## src/rtl/video_gray2rgb_core_pkg.sv

```systemverilog
// Shared types and register map for the gray-to-RGB pseudo-colour core.
package video_gray2rgb_core_pkg;

  localparam int unsigned AVS_AW = 2;
  localparam int unsigned AVS_DW = 32;

  localparam logic [AVS_AW-1:0] REG_CTRL     = AVS_AW'(0);
  localparam logic [AVS_AW-1:0] REG_PAL_IDX  = AVS_AW'(1);
  localparam logic [AVS_AW-1:0] REG_PAL_DATA = AVS_AW'(2);

  // Frame control travelling alongside every pixel of the video stream.
  typedef struct packed {
    logic sof;
    logic eof;
    logic sol;
    logic eol;
  } vga_fc_t;

endpackage

```

## src/rtl/video_gray2rgb_core_palette_ram.sv

```systemverilog
// Palette storage: 1 write port, 1 synchronous read port with enable, read-before-write.
module video_palette_ram #(
  parameter int unsigned DW = 12,
  parameter int unsigned AW = 4
) (
  input  logic          clk,
  input  logic          we,
  input  logic [AW-1:0] waddr,
  input  logic [DW-1:0] wdata,
  input  logic          re,
  input  logic [AW-1:0] raddr,
  output logic [DW-1:0] rdata
);

  localparam int unsigned DEPTH = 1 << AW;

  logic [DW-1:0] mem_q [DEPTH];

  // Both updates are non-blocking, so a same-address read sees the old word.
  always_ff @(posedge clk) begin
    if (we) mem_q[waddr] <= wdata;
    if (re) rdata <= mem_q[raddr];
  end

endmodule

```

## src/rtl/video_gray2rgb_core.sv

```systemverilog
// Pseudo-colour core: maps gray pixels to RGB through an Avalon-programmed palette.
module video_gray2rgb_core
  import video_gray2rgb_core_pkg::*;
#(
  parameter int unsigned RSIZE    = 4,
  parameter int unsigned GSIZE    = 4,
  parameter int unsigned BSIZE    = 4,
  parameter int unsigned RGB_SIZE = RSIZE + GSIZE + BSIZE,
  parameter int unsigned LUT_AW   = 4
) (
  input  logic                clk,
  input  logic                rst,
  input  logic                avs_write,
  input  logic [AVS_AW-1:0]   avs_address,
  input  logic [AVS_DW-1:0]   avs_writedata,
  input  logic                src_vld,
  output logic                src_rdy,
  input  vga_fc_t             src_fc,
  input  logic [RGB_SIZE-1:0] src_rgb,
  input  logic                snk_rdy,
  output logic                snk_vld,
  output vga_fc_t             snk_fc,
  output logic [RGB_SIZE-1:0] snk_rgb
);

  logic                bypass_q,  bypass_d;
  logic [LUT_AW-1:0]   pal_idx_q, pal_idx_d;

  logic                s1_vld_q, s1_vld_d;
  vga_fc_t             s1_fc_q,  s1_fc_d;
  logic [RGB_SIZE-1:0] s1_rgb_q, s1_rgb_d;
  logic [LUT_AW-1:0]   s1_idx_q, s1_idx_d;
  logic                s1_byp_q, s1_byp_d;

  logic                s2_vld_q, s2_vld_d;
  vga_fc_t             s2_fc_q,  s2_fc_d;
  logic [RGB_SIZE-1:0] s2_rgb_q, s2_rgb_d;
  logic                s2_byp_q, s2_byp_d;

  logic                adv1_c, adv2_c;
  logic                pal_we_c;
  logic [RGB_SIZE-1:0] pal_rdata;
  logic                unused_wdata_c;

  assign unused_wdata_c = ^avs_writedata[AVS_DW-1:RGB_SIZE];

  // Register file, handshake and pipeline next-state.
  always_comb begin
    bypass_d  = bypass_q;
    pal_idx_d = pal_idx_q;
    s1_vld_d  = s1_vld_q;
    s1_fc_d   = s1_fc_q;
    s1_rgb_d  = s1_rgb_q;
    s1_idx_d  = s1_idx_q;
    s1_byp_d  = s1_byp_q;
    s2_vld_d  = s2_vld_q;
    s2_fc_d   = s2_fc_q;
    s2_rgb_d  = s2_rgb_q;
    s2_byp_d  = s2_byp_q;

    adv2_c   = !s2_vld_q || snk_rdy;
    adv1_c   = !s1_vld_q || adv2_c;
    pal_we_c = avs_write && (avs_address == REG_PAL_DATA);

    if (avs_write) begin
      case (avs_address)
        REG_CTRL:     bypass_d  = avs_writedata[0];
        REG_PAL_IDX:  pal_idx_d = avs_writedata[LUT_AW-1:0];
        REG_PAL_DATA: pal_idx_d = pal_idx_q + LUT_AW'(1);
        default:      ;
      endcase
    end

    // Bypass is latched with the pixel so ctrl writes never touch pixels in flight.
    if (adv1_c) begin
      s1_vld_d = src_vld;
      s1_fc_d  = src_fc;
      s1_rgb_d = src_rgb;
      s1_idx_d = src_rgb[BSIZE+GSIZE-1 -: LUT_AW];
      s1_byp_d = bypass_q;
    end

    if (adv2_c) begin
      s2_vld_d = s1_vld_q;
      s2_fc_d  = s1_fc_q;
      s2_rgb_d = s1_rgb_q;
      s2_byp_d = s1_byp_q;
    end
  end

  always_ff @(posedge clk or negedge rst) begin
    if (!rst) begin
      bypass_q  <= 1'b1;
      pal_idx_q <= '0;
      s1_vld_q  <= 1'b0;
      s1_fc_q   <= '0;
      s1_rgb_q  <= '0;
      s1_idx_q  <= '0;
      s1_byp_q  <= 1'b1;
      s2_vld_q  <= 1'b0;
      s2_fc_q   <= '0;
      s2_rgb_q  <= '0;
      s2_byp_q  <= 1'b1;
    end else begin
      bypass_q  <= bypass_d;
      pal_idx_q <= pal_idx_d;
      s1_vld_q  <= s1_vld_d;
      s1_fc_q   <= s1_fc_d;
      s1_rgb_q  <= s1_rgb_d;
      s1_idx_q  <= s1_idx_d;
      s1_byp_q  <= s1_byp_d;
      s2_vld_q  <= s2_vld_d;
      s2_fc_q   <= s2_fc_d;
      s2_rgb_q  <= s2_rgb_d;
      s2_byp_q  <= s2_byp_d;
    end
  end

  // Read enable follows stage-2 advance so a stalled output keeps its colour.
  video_palette_ram #(
    .DW (RGB_SIZE),
    .AW (LUT_AW)
  ) u_palette (
    .clk   (clk),
    .we    (pal_we_c),
    .waddr (pal_idx_q),
    .wdata (avs_writedata[RGB_SIZE-1:0]),
    .re    (adv2_c),
    .raddr (s1_idx_q),
    .rdata (pal_rdata)
  );

  assign src_rdy = adv1_c;
  assign snk_vld = s2_vld_q;
  assign snk_fc  = s2_fc_q;
  assign snk_rgb = s2_byp_q ? s2_rgb_q : pal_rdata;

endmodule

```

## config.mk

```make
export PLATFORM = ihp-sg13g2
export DESIGN_NAME = video_gray2rgb_core
export DESIGN_NICKNAME = d
export VERILOG_FILES = /design/src/rtl/video_gray2rgb_core_pkg.sv /design/src/rtl/video_gray2rgb_core_palette_ram.sv /design/src/rtl/video_gray2rgb_core.sv
export SDC_FILE = /design/constraint.sdc
export NUM_CORES = 1
export LEC_CHECK = 0
export BUFFER_PORTS_ARGS = -buffer_cell sg13g2_buf_2
export CORE_ASPECT_RATIO = 1.75
export CORE_UTILIZATION = 30
export CTS_CLUSTER_SIZE = 8
export DETAILED_ROUTE_END_ITERATION = 10
export GPL_TIMING_DRIVEN = 0
export MAX_ROUTING_LAYER = Metal4
export PLACE_DENSITY = 0.42
export SLEW_MARGIN = 10
export SYNTH_ARGS = -nofsm -noshare
export SYNTH_HDL_FRONTEND = slang
export SYNTH_SLANG_ARGS = --single-unit
export TNS_END_PERCENT = 1
```

## constraint.sdc

```tcl
create_clock -name clk -period 3.2 [get_ports clk]
set_input_delay 0.32 -clock clk [delete_from_list [all_inputs] [get_ports clk]]
set_output_delay 0.32 -clock clk [all_outputs]
set_load 0.01 [all_outputs]
```

=== Word level (Yosys, flattened, before mapping) ===
Memory sizes are Yosys's and may differ from the RTL's. A register that Yosys moved wholly into a read port is not among the register bits.
Index checks and enable logic that the tools add are counted.
Widths: inputs -> output; s select.

* Bits in registers: 45
* Bits in latches: 0
* Bits in writable memories: 192
* Memory bits (read-only): 0
* Bits of input ports: 55
* Output and inout port bits: 18
* Logic and storage cells: 34
* Memories: 1

* Add/subtract/negate cells: 1
* $mul: 0
* Divide/modulo/power cells: 0
* Magnitude comparators: 0
* Eq/ne operators: 2
* Shift-type cells: 0
* Mux-type cells: 4
* Bitwise operators: 0
* Reductions and logical operators: 9

{| class="wikitable"
|+ Memory list
! name !! depth !! width !! read ports !! clocked after memory_dff !! write ports !! line !! text
|-
| u_palette.mem_q || 16 || 12 || 1 || 1 || 1 || video_gray2rgb_core_palette_ram.sv:17 || <nowiki>logic [DW-1:0] mem_q [DEPTH];</nowiki>
|}

{| class="wikitable"
|+ Operators with widths
! operator !! count
|-
| $mux 12 || 1
|-
| $pmux 4 s2 || 1
|-
| $add 4x1->4 const B || 1
|-
| $reduce_and 2->1 || 2
|-
| $eq 2x1->1 const B || 1
|-
| $eq 2x2->1 const B || 1
|-
| $logic_not 1->1 || 2
|-
| $logic_not 2->1 || 1
|-
| $logic_or 1x1->1 || 2
|-
| $mux 1 || 2
|-
| $reduce_bool 2->1 || 1
|-
| $logic_and 1x1->1 || 1
|}

=== Depth between registers and ports, before layout ===
Gate-level depths: netlist (run 1).

* Word-level depth: 4
* Depth in mapped cells: 8
* Depth with buffers taken out: 4

=== Hierarchy ===
A second synthesis (run 1) with hierarchy kept.

* Cell total of the unflattened synthesis: 729
* Area total of the unflattened synthesis: 20724.0 um2

{| class="wikitable"
|+ By module, submodules not included
! module !! times used !! cells an instance !! area an instance (um2) !! seq. area each (um2)
|-
| video_palette_ram || 1 || 601 || 17456.3 || 9993.7
|-
| video_gray2rgb_core || 1 || 128 || 3267.6 || 2008.5
|}

=== Least setup slack after synthesis (run 1) ===
OpenSTA, ideal clock, no wires.

* Path type: input to register
* Start: in avs_address[1]
* End: mem u_palette.mem_q[9][10]
* Library setup time: 0.122 ns
* Arrival time: 1.135 ns
* Data required time: 3.078 ns
* Setup slack: 1.943 ns
* Stages on the path: 8
* Path buffers: 4
* Cell sequence: buf_8 > nand3b_1 > buf_4 > or3_1 > buf_4 > nor2_2 > buf_8 > mux2_1

* Word-level cells in the longest chain between the ends: 4

{| class="wikitable"
|+ RTL lines
! item !! line !! text
|-
| from (decl) || video_gray2rgb_core.sv:14 || <nowiki>input logic [AVS_AW-1:0] avs_address,</nowiki>
|-
| $eq 2x2->1 || video_gray2rgb_core.sv:63 || <nowiki>pal_we_c = avs_write && (avs_address == REG_PAL_DATA);</nowiki>
|-
| $logic_and 1x1->1 || video_gray2rgb_core.sv:63 ||
|-
| $mux 1 || video_gray2rgb_core_palette_ram.sv:21 || <nowiki>if (we) mem_q[waddr] <= wdata;</nowiki>
|-
| $mux 1 (implied by the code) || video_gray2rgb_core_palette_ram.sv:21 ||
|-
| to (decl) || video_gray2rgb_core_palette_ram.sv:17 ||
|}

No other way between the ends.

==> results of run 1 <==
## layout by cell type, fill, tap and decap left out
cell type,n
nand2b_1,8
nand3b_1,4
nor3_1,2
or3_1,1
inv_1,4
nor2b_1,1
mux2_1,297
buf_8,19
nor2_2,12
mux4_1,36
buf_1,95
nor2b_2,1
nor2_1,3
a221oi_1,2
and2_1,4
buf_16,41
buf_4,12
nand2_2,2
nand4_1,2
nor4_2,4
o21ai_1,10
a21oi_1,4
buf_2,51
a22oi_1,12
nand2_1,19
a21o_1,4
dfrbpq_1,245
and4_1,1
or2_1,3
tiehi,204
## critical path, delay by kind of cell (launching register included)
family	cells	cell delay, ns
flops	1	0.17
mux	1	0.24
buf+inv	5	1.38
simple gates	1	0.06
compound gates	1	0.09
## layer usage
layer / GRT usage / part of all wire / vias to the layer above
Metal5: - / 0 / -
Metal4: 0.00129 / 0.026 / 0
Metal3: 0.103 / 0.41 / 84
Metal2: 0.188 / 0.57 / 3105
Metal1: - / - / 3485
## state kept, by name (all words and copies together) (netlist names), 4 cells and up
signal / cells
pal_idx_q: 4
u_palette.rdata: 12
s2_rgb_q: 12
s1_rgb_q: 12
u_palette.mem_q: 192
snk_fc: 4
s1_fc_q: 4
## layout make-up
type | instances | share of cell area
Buffer | 79 | 0.0393
Multi-Input combinational cell | 432 | 0.312
Clock buffer | 42 | 0.0756
Timing Repair Buffer | 97 | 0.0310
Inverter | 4 | 0.000874
Sequential cell | 245 | 0.482
Tie cell | 204 | 0.0594
## kinds of logic (layout without fill, tap and decap cells)
group,after synthesis,count (layout),share of synthesized area
AOI/OAI and AO/OA,32,32,0.0162
and+or+nand+nor,67,67,0.0325
buffers and inverters,83,222,0.0481
DFF,245,245,0.578
muxes,333,333,0.325
other,1,204,0.000349
## power by group through the flow
| stage | Combinational (mW) | Sequential [mW] | Clock (mW) |
|---|---|---|---|
| floorplan | 1.18 | 5.78 | 0 |
| global placement | 1.47 | 5.92 | 0 |
| detailed placement | 1.52 | 5.93 | 0 |
| CTS | 1.54 | 5.90 | 2.90 |
| global route | 1.65 | 5.97 | 3.03 |
| finish | 1.51 | 5.88 | 2.86 |
## how the worst max path moves through the flow
stage / start / slack, ns / depth (start not counted) / end
after global routing: s1_rgb_q[4] / 0.95 / 8 / u_palette.rdata[5]
after detailed placement: s1_rgb_q[4] / 1.06 / 8 / u_palette.rdata[0]
after global placement: snk_rdy / 1.66 / 7 / src_rdy
after floorplan: avs_address[1] / 1.94 / 8 / u_palette.mem_q[9][10]
after CTS: s1_rgb_q[4] / 1.05 / 8 / u_palette.rdata[0]
final: s1_rgb_q[4] / 1.14 / 8 / u_palette.rdata[5]
## per-stage QoR
| stage | hold slack, ns | instances | util | power, mW |
|---|---|---|---|---|
| 2_1_floorplan | 0.263 | 964 | - | 6.96 |
| 3_3_place_gp | 0.267 | 1002 | 0.331 | 7.39 |
| 3_5_place_dp | 0.277 | 1061 | 0.338 | 7.45 |
| 4_1_cts | 0.153 | 1103 | 0.365 | 10.3 |
| 5_1_grt | 0.150 | 1103 | 0.365 | 10.6 |
| 6_report | 0.193 | 1103 | 0.365 | 10.3 |
==> reports/metrics.cfg, run 1 <==
[run_status]
status=finished clean

[detailed_routing]
postRouteAntennaNets=0
viasPerCell=6.05
drt_iter0_drc=300
finalWirelength_mm=47.9
wl_metal2_mm=27.2
remaining_drc_errors=0
wl_metal3_mm=19.5
drt-pass1-iter-count=4
wl_per_cell_um=43.4
dr_wl_metal4_mm=1.22
vias=6674

[setup_path]
arrival_ns=2.20
worst-path-max-fanout=8
reg2regPathDepth=8
cp_cell_sequence=buf_2, buf_4, buf_1, buf_2, buf_1, mux4_1, a22oi_1, nand2_1
slowest_stage=buf_1
cp-start-kind=register
ff2ff_setup_slack_ns=1.14
cp-end-kind=register
rr_endpoint=u_palette.rdata[5]
cp_slowest_stage_delay_ns=0.39
r2r_start=s1_rgb_q[4]
path_class=reg2reg
cp_data_required_time_ns=3.34

[finish]
drive_above_1_share=0.129
areaGrowthSynthToFinish_pct=19.9
multi_input_area_um2=7770
final_nets=1158
final_area_um2=24900
fill_cells=4164
seq_area_um2=12000
num_antenna_cells=0

[floorplanning]
core_um2=68200
n_tap_cell=0
dieArea_um2=89600
row_count=91
ios=73
die_h_um=383
start_util=0.305
die_width_um=234

[timing]
drv_fanout=0
finalHoldViolCount=0
rsz0062_at_grt=false
period_share=0.644
max-slew-margin-rel=0.784
maxSlewViolCount=0
worst_pin_slew_ns=0.541
fin_tns_setup_ns=0
fmax_ghz=0.486
skew_ns=0.00467
final-setup-viol-count=0
fin_ws_ns=1.14
period_minus_slack_ns=2.06

[hold_path]
hp-class=in2reg
worstHoldStart=avs_address[1]
min_to=pal_idx_q[3]
whs_path_depth=2

[place]
place_hpwl_mm=35.9
place_ws_ns=1.06
post_dp_cell_area_um2=23000
numPortBuffers=38
routabilityCongestion=0.560

[cts]
cts_hold_buffers=0
clk_latency_ns=0.26
cts_resized=0
root_buffer=buf_16
cts_made_buffers=40
clockBufferDepth=3
cts_setup_buffers=0
cts.clk_slew.worst_paths_ns=0.03
cts_tree=built
h-tree-depth=3
cts_num_sinks=245

[synthesis]
synth_area_leaders=dfrbpq_1 58%, mux2_1 26%, mux4_1 6.6%, buf_8 2.0%, buf_1 1.3%
synth_area_per_cell_um2=27.3
ys_ff_latch=245
syn_area_um2=20800
synth_most_common_cell=mux2_1
yosysWarningCount=1
yosys.area.top_type_share=0.578
synthesis.instances=761
yosysSeqAreaShare=0.578
ys_top_cells_by_count=297 x mux2_1, 245 x dfrbpq_1, 36 x buf_1, 36 x mux4_1, 19 x nand2_1
synth.distinct_cells=29
yosysTopAreaCell=dfrbpq_1
synth_ff_type=dfrbpq_1

[power_and_ir_drop]
power.density_nw_per_um2=412
power.leakage_nw=2870
peakVddDrop_uv=7600
power_frac_clock=0.279
p_sw_frac=0.182
seqPwrFrac=0.574
p_sw_mw=1.87
internal_power_mw=8.39
pwr-share-comb=0.147

[global_route]
grt_max_degree=9
gr-total-overflow=0
antenna_found_initial=1
grt_pass1_vias=7387
grt_pass1_wl_mm=66.7
track_usage=0.0980

[run]
drv_cap=0

(Power assumes the default switching activity.)
==> run 2: changes to the inputs <==
ABC_AREA = 1   (was not set)
clock period = 2.05 ns   (was 3.2 ns; I/O delays follow)
==> run 2 against run 1 <==
Synthesized cell count is 75% higher. Combinational power is 43% higher. Wire length is 47% higher. Worst setup slack worse by 1.0 ns. Die area is 1.2% higher. Critical endpoint is now u_palette.rdata[10]. Highest routed layer unchanged.
==> reports/metrics.cfg, run 2 <==
[synthesis]
syn_area_um2=21100  ; was 20800 µm²
synthesis.instances=1335  ; was 761
yosysTopAreaCell=dfrbpq_1  ; unchanged
yosysSeqAreaShare=0.570  ; was 0.578
yosys.area.top_type_share=0.570  ; was 0.578
synth_most_common_cell=nand2_1  ; was mux2_1
yosysWarningCount=1  ; unchanged
synth_area_per_cell_um2=15.8  ; was 27.3 µm²
synth_ff_type=dfrbpq_1  ; unchanged
synth.distinct_cells=23  ; was 29
ys_top_cells_by_count=380 x nand2_1, 245 x dfrbpq_1, 240 x o21ai_1  ; was 297 x mux2_1, 245 x dfrbpq_1, 36 x buf_1, 36 x mux4_1, 19 x nand2_1
synth_area_leaders=dfrbpq_1 57%, nand2_1 13%, o21ai_1 10%, nand3_1 4.7%, a21oi_1 2.4%  ; was dfrbpq_1 58%, mux2_1 26%, mux4_1 6.6%, buf_8 2.0%, buf_1 1.3%
ys_ff_latch=245  ; unchanged

[detailed_routing]
drt_iter0_drc=853  ; was 300
wl_metal2_mm=40.0  ; was 27.2 mm
viasPerCell=6.18  ; was 6.05
finalWirelength_mm=70.6  ; was 47.9 mm
remaining_drc_errors=0  ; unchanged
vias=10700  ; was 6674
wl_metal3_mm=24.7  ; was 19.5 mm
drt-pass1-iter-count=5  ; was 4
wl_per_cell_um=40.8  ; was 43.4 µm
postRouteAntennaNets=0  ; unchanged
dr_wl_metal4_mm=5.86  ; was 1.22 mm

[finish]
mostFrequentLayoutCell=nand2_1  ; was mux2_1
areaGrowthSynthToFinish_pct=21.6  ; was 19.9%
num_antenna_cells=0  ; unchanged
largest_reg_flops=192  ; unchanged
final_nets=1784  ; was 1158
drive_above_1_share=0.108  ; was 0.129
final_cell_mix=380 x nand2_1, 245 x dfrbpq_1, 240 x o21ai_1  ; was 297 x mux2_1, 245 x dfrbpq_1, 204 x tiehi
top_register=u_palette.mem_q  ; unchanged

[power_and_ir_drop]
pwr-share-comb=0.139  ; was 0.147
peakVddDrop_uv=16500  ; was 7600 µV
p_sw_mw=3.35  ; was 1.87 mW
seqPwrFrac=0.570  ; was 0.574
power_frac_clock=0.290  ; was 0.279
power.density_nw_per_um2=604  ; was 412 nW/µm²
power.leakage_nw=2840  ; was 2870 nW
p_sw_frac=0.216  ; was 0.182
internal_power_mw=12.1  ; was 8.39 mW

[global_route]
track_usage=0.141  ; was 0.0980
top_usage_layer=Metal2  ; unchanged
metal2_usage=0.288  ; was 0.188
grt_pass1_wl_mm=95.5  ; was 66.7 mm
grt_use_metal3=0.126  ; was 0.103
grtUsagemetal4=0.0128  ; was 0.00129
grt_max_degree=9  ; unchanged
grt_pass1_vias=10300  ; was 7387
gr-total-overflow=0  ; unchanged
antenna_found_initial=2  ; was 1

[timing]
period_minus_slack_ns=1.93  ; was 2.06 ns
maxSlewViolCount=0  ; unchanged
fin_ws_ns=0.119  ; was 1.14 ns
period_share=0.942  ; was 0.644
rsz0062_at_grt=false  ; unchanged
fmax_ghz=0.518  ; was 0.486 GHz
worst_pin_slew_ns=0.415  ; was 0.541 ns
hold_slack_ns=0.109  ; was 0.193 ns
drv_fanout=0  ; unchanged
max-slew-margin-rel=0.835  ; was 0.784
skew_ns=0.00732  ; was 0.00467 ns
finalHoldViolCount=0  ; unchanged
final-setup-viol-count=0  ; unchanged

[run]
drv_cap=0  ; unchanged

[run_status]
status=finished clean  ; unchanged

[floorplanning]
die_width_um=235  ; was 234 µm
n_tap_cell=0  ; unchanged
row_count=92  ; was 91
dieArea_um2=90700  ; was 89600 µm²
ios=73  ; unchanged
die_h_um=385  ; was 383 µm
core_um2=69400  ; was 68200 µm²
start_util=0.303  ; was 0.305

[setup_path]
ff2ff_setup_slack_ns=0.12  ; was 1.14 ns
critPathLaunch=s1_rgb_q[6]  ; was s1_rgb_q[4]
r2r_start=s1_rgb_q[6]  ; was s1_rgb_q[4]
crit_path_end=u_palette.rdata[10]  ; was u_palette.rdata[5]
cp_data_required_time_ns=2.20  ; was 3.34 ns
path_class=reg2reg  ; unchanged
cp-end-kind=register  ; unchanged
rr_endpoint=u_palette.rdata[10]  ; was u_palette.rdata[5]
worst-path-max-fanout=8  ; unchanged
cp-start-kind=register  ; unchanged
arrival_ns=2.08  ; was 2.20 ns
reg2regPathDepth=12  ; was 8

[cts]
cts_tree=built  ; unchanged
clk_latency_ns=0.27  ; was 0.26 ns
cts_hold_buffers=0  ; unchanged
cts_num_sinks=245  ; unchanged
cts_setup_buffers=0  ; unchanged
root_buffer=buf_16  ; unchanged
cts.clk_slew.worst_paths_ns=0.03  ; about the same
cts_made_buffers=40  ; unchanged
clockBufferDepth=3  ; unchanged
h-tree-depth=3  ; unchanged

[place]
routabilityCongestion=0.536  ; was 0.560
numPortBuffers=52  ; was 38
place_hpwl_mm=57.3  ; was 35.9 mm
place_ws_ns=-0.179  ; was 1.06 ns

[hold_path]
hp-class=in2reg  ; unchanged

-- run 2: cell types whose count changed after synthesis, moves of 11 or more --
cell,change
a21oi_1,+52
buf_2,+35
buf_8,-18
inv_1,+81
mux2_1,-277
mux4_1,-36
nand2_1,+361
nand2_2,+11
nand2b_1,+35
nand3_1,+108
nor2_1,+23
o21ai_1,+230
-- run 2: area by class of cell --
type | instances | area (µm²)
fill | 4543 | 43800
sequential | 245 | 12000
multi-input combinational | 906 | 7720
clock buffer | 42 | 1880
tie | 204 | 1480
timing repair buffer | 149 | 1200
buffer | 95 | 849
inverter | 88 | 484
-- run 2: power by group through the flow --
stage | clock network [mW] | registers [mW] | logic [mW]
5_1_grt | 4.72 | 8.93 | 2.44
3_3_place_gp | 0 | 8.87 | 2.02
6_report | 4.50 | 8.83 | 2.16
4_1_cts | 4.54 | 8.83 | 2.15
2_1_floorplan | 0 | 8.71 | 1.40
3_5_place_dp | 0 | 8.88 | 2.14
-- run 2: logic make-up (layout without fill, tap and decap cells) --
logic type | after synthesis | count (layout) | synth area share
AO/OA/AOI/OAI | 299 | 299 | 0.129
buffers and inverters | 183 | 374 | 0.0633
flip-flops | 245 | 245 | 0.570
multiplexers | 20 | 20 | 0.0172
other | 1 | 204 | 0.000345
AND/OR/NAND/NOR | 587 | 587 | 0.220
-- run 2: worst min-delay path by stage --
| stage | start | endpoint | slack (ns) | depth (start not counted) |
|---|---|---|---|---|
| after floorplan | s1_vld_q | snk_vld | 0.26 | 1 |
| after global placement | s1_vld_q | snk_vld | 0.27 | 1 |
| after detailed placement | s1_vld_q | snk_vld | 0.28 | 1 |
| after CTS | src_rgb[9] | s1_rgb_q[9] | 0.07 | 2 |
| after global routing | src_rgb[9] | s1_rgb_q[9] | 0.06 | 2 |
| final | src_rgb[7] | s1_rgb_q[7] | 0.11 | 3 |
-- run 2: worst max-delay path: stages, from the launching register on --
cell      delay [ns]
dfrbpq_1        0.17
buf_4           0.08
buf_1           0.17
inv_2           0.06
buf_2           0.15
buf_2           0.19
buf_2           0.20
buf_2           0.14
buf_1           0.24
nand2_1         0.10
a22oi_1         0.14
o21ai_1         0.11
nand3_1         0.06
-- run 2: metal layers --
metal,share of wire,vias to the layer above
Metal1,-,5147
Metal4,0.083,0
Metal3,0.35,424
Metal2,0.57,5119
Metal5,0,-
-- run 2: per-stage QoR --
stage          setup TNS (ns)  power (mW)  utilization  area (µm²)  cells
2_1_floorplan               0        10.1            -       22500   1538
3_3_place_gp                0        10.9        0.331       23000   1590
3_5_place_dp           -0.664        11.0        0.341       23700   1687
4_1_cts                     0        15.5        0.369       25600   1729
5_1_grt                     0        16.1        0.369       25600   1729
6_report                    0        15.5        0.369       25600   1729
-- run 2: repair_timing --
| item | in CTS | in global routing |
|---|---|---|
| endpoints found under the setup margin | 5 | 11 |
| gates resized for setup | 8 | 6 |
| pin swaps | 0 | 0 |
==> run 3: changes to the inputs <==
GPL_ROUTABILITY_DRIVEN = 1   (was not set)
SETUP_SLACK_MARGIN = 0.5   (was not set)
SKIP_LAST_GASP = 1   (was not set)
==> run 3 against run 2 <==
Cell area grew 1.3%. Utilization grew 0.49 points. Sequential power is essentially flat. Hold slack lost 0.0020 ns. Total power grew 0.52%. Worst setup slack gained 0.33 ns. Combinational power grew 3%. Sequential cell count is the same. Clock skew shrank 0.00095 ns. Via count grew 0.49%. Clock power is essentially flat.
==> reports/metrics.cfg, run 3 (synthesis results as in run 2) <==
[power_and_ir_drop]
power.density_nw_per_um2=600  ; was 604 nW/µm²
power.leakage_nw=2830  ; was 2840 nW
peakVddDrop_uv=21800  ; was 16500 µV

[timing]
fin_tns_setup_ns=0  ; unchanged
finalHoldViolCount=0  ; unchanged
period_share=0.782  ; was 0.942
drv_fanout=0  ; unchanged
maxSlewViolCount=0  ; unchanged
fmax_ghz=0.624  ; was 0.518 GHz
period_minus_slack_ns=1.60  ; was 1.93 ns
worst_pin_slew_ns=0.405  ; was 0.415 ns
skew_ns=0.00637  ; was 0.00732 ns
final-setup-viol-count=0  ; unchanged
max-slew-margin-rel=0.838  ; was 0.835
rsz0062_at_grt=true  ; was false

[floorplanning]
start_util=0.303  ; unchanged
n_tap_cell=0  ; unchanged
die_width_um=235  ; unchanged
core_um2=69400  ; unchanged
row_count=92  ; unchanged
dieArea_um2=90700  ; unchanged
ios=73  ; unchanged
die_h_um=385  ; unchanged

[detailed_routing]
drt-pass1-iter-count=6  ; was 5
vias=10700  ; about the same
drt_iter0_drc=851  ; was 853
wl_per_cell_um=40.8  ; about the same
remaining_drc_errors=0  ; unchanged
viasPerCell=6.19  ; was 6.18
postRouteAntennaNets=0  ; unchanged
finalWirelength_mm=70.8  ; was 70.6 mm

[finish]
final_cell_mix=373 x nand2_1, 245 x dfrbpq_1, 240 x o21ai_1  ; was 380 x nand2_1, 245 x dfrbpq_1, 240 x o21ai_1
areaGrowthSynthToFinish_pct=23.3  ; was 21.6%
fin_util=0.374  ; was 0.369
fill_cells=4527  ; was 4543
mostFrequentLayoutCell=nand2_1  ; unchanged
drive_above_1_share=0.126  ; was 0.108
largest_reg_flops=192  ; unchanged
final_nets=1790  ; was 1784
top_register=u_palette.mem_q  ; unchanged

[place]
numPortBuffers=52  ; unchanged
routabilityCongestion=0.536  ; unchanged
place_hpwl_mm=57.3  ; unchanged

[cts]
clk_latency_ns=0.27  ; about the same
clockBufferDepth=3  ; unchanged
cts.clk_slew.worst_paths_ns=0.02  ; was 0.03 ns
cts_num_sinks=245  ; unchanged
root_buffer=buf_16  ; unchanged
cts_made_buffers=40  ; unchanged
h-tree-depth=3  ; unchanged
cts_tree=built  ; unchanged
cts_hold_buffers=0  ; unchanged

[global_route]
grt_pass1_wl_mm=95.6  ; was 95.5 mm
top_usage_layer=Metal2  ; unchanged
gr-total-overflow=0  ; unchanged
antenna_found_initial=2  ; unchanged
track_usage=0.141  ; about the same
grt_max_degree=9  ; unchanged
grt_pass1_vias=10300  ; about the same
metal2_usage=0.287  ; was 0.288
grt_use_metal3=0.126  ; about the same
grtUsagemetal4=0.0142  ; was 0.0128

[setup_path]
cp-end-kind=register  ; unchanged
arrival_ns=1.75  ; was 2.08 ns
cp_data_required_time_ns=2.20  ; about the same
worst-path-max-fanout=8  ; unchanged
cp-start-kind=register  ; unchanged
path_class=reg2reg  ; unchanged

[run_status]
status=finished clean  ; unchanged

[hold_path]
hp-class=in2reg  ; unchanged

[run]
drv_cap=0  ; unchanged

run 3: final timing paths:
check | from | endpoint | slack, ns | cells after the start
worst max-delay path | s1_rgb_q[6] | u_palette.rdata[10] | 0.45 | 12
worst min-delay path | src_rgb[7] | s1_rgb_q[7] | 0.11 | 3
worst max register to register | s1_rgb_q[6] | u_palette.rdata[10] | 0.45 | 12
worst min register to register | u_palette.mem_q[10][11] | u_palette.mem_q[10][11] | 0.29 | 2
max in group asynchronous | rst | s1_rgb_q[2] | 1.37 | 3
min in group asynchronous | rst | s2_rgb_q[4] | 0.36 | 2
run 3: where the power goes:
part | total, mW | internal (mW) | switching (mW)
registers | 8.83 | 8.35 | 0.479
logic | 2.22 | 0.880 | 1.34
clock network | 4.51 | 2.95 | 1.56
total | 15.6 | 12.2 | 3.38
run 3: metrics by stage:
stage / area (µm²) / total power, mW / hold WS (ns) / setup slack [ns] / std cells
finish: 26000 / 15.6 / 0.106 / 0.448 / 1736
global route: 26000 / 16.2 / 0.0596 / 0.401 / 1735
CTS: 25700 / 15.5 / 0.0678 / 0.350 / 1729
detailed placement: 23700 / 11.0 / 0.277 / -0.179 / 1687
global placement: 23000 / 10.9 / 0.272 / 0.506 / 1590
floorplan: 22500 / 10.1 / 0.263 / 1.05 / 1538
run 3: timing repair:
item,4_1_cts,5_1_grt
resized for setup,38,42
pin swaps,1,9
setup buffers,0,6
hold endpoints to repair,0,0
endpoints found under the setup margin,57,146
run 3: routing by layer:
metal / wire length (µm) / vias to the layer above
Metal1: - / 5163
Metal2: 40800 / 5200
Metal3: 24800 / 379
Metal4: 5210 / 0
Metal5: 0 / -
run 3: critical path: stages (launching register included):
cell	delay [ns]
dfrbpq_1	0.17
buf_4	0.08
buf_4	0.10
inv_2	0.04
buf_4	0.12
buf_2	0.17
buf_4	0.18
buf_2	0.12
buf_4	0.14
nand2_1	0.06
a22oi_1	0.12
o21ai_1	0.11
nand3_1	0.06
run 3: layout make-up:
type                            instances  area, µm²  share of cell area
Tie cell                              204       1480              0.0570
Sequential cell                       245      12000               0.462
Clock buffer                           42       1880              0.0725
Multi-Input combinational cell        906       7750               0.299
Antenna cell                            1       5.44            0.000210
Buffer                                 95        900              0.0347
Inverter                               88        484              0.0187
Timing Repair Buffer                  155       1450              0.0560
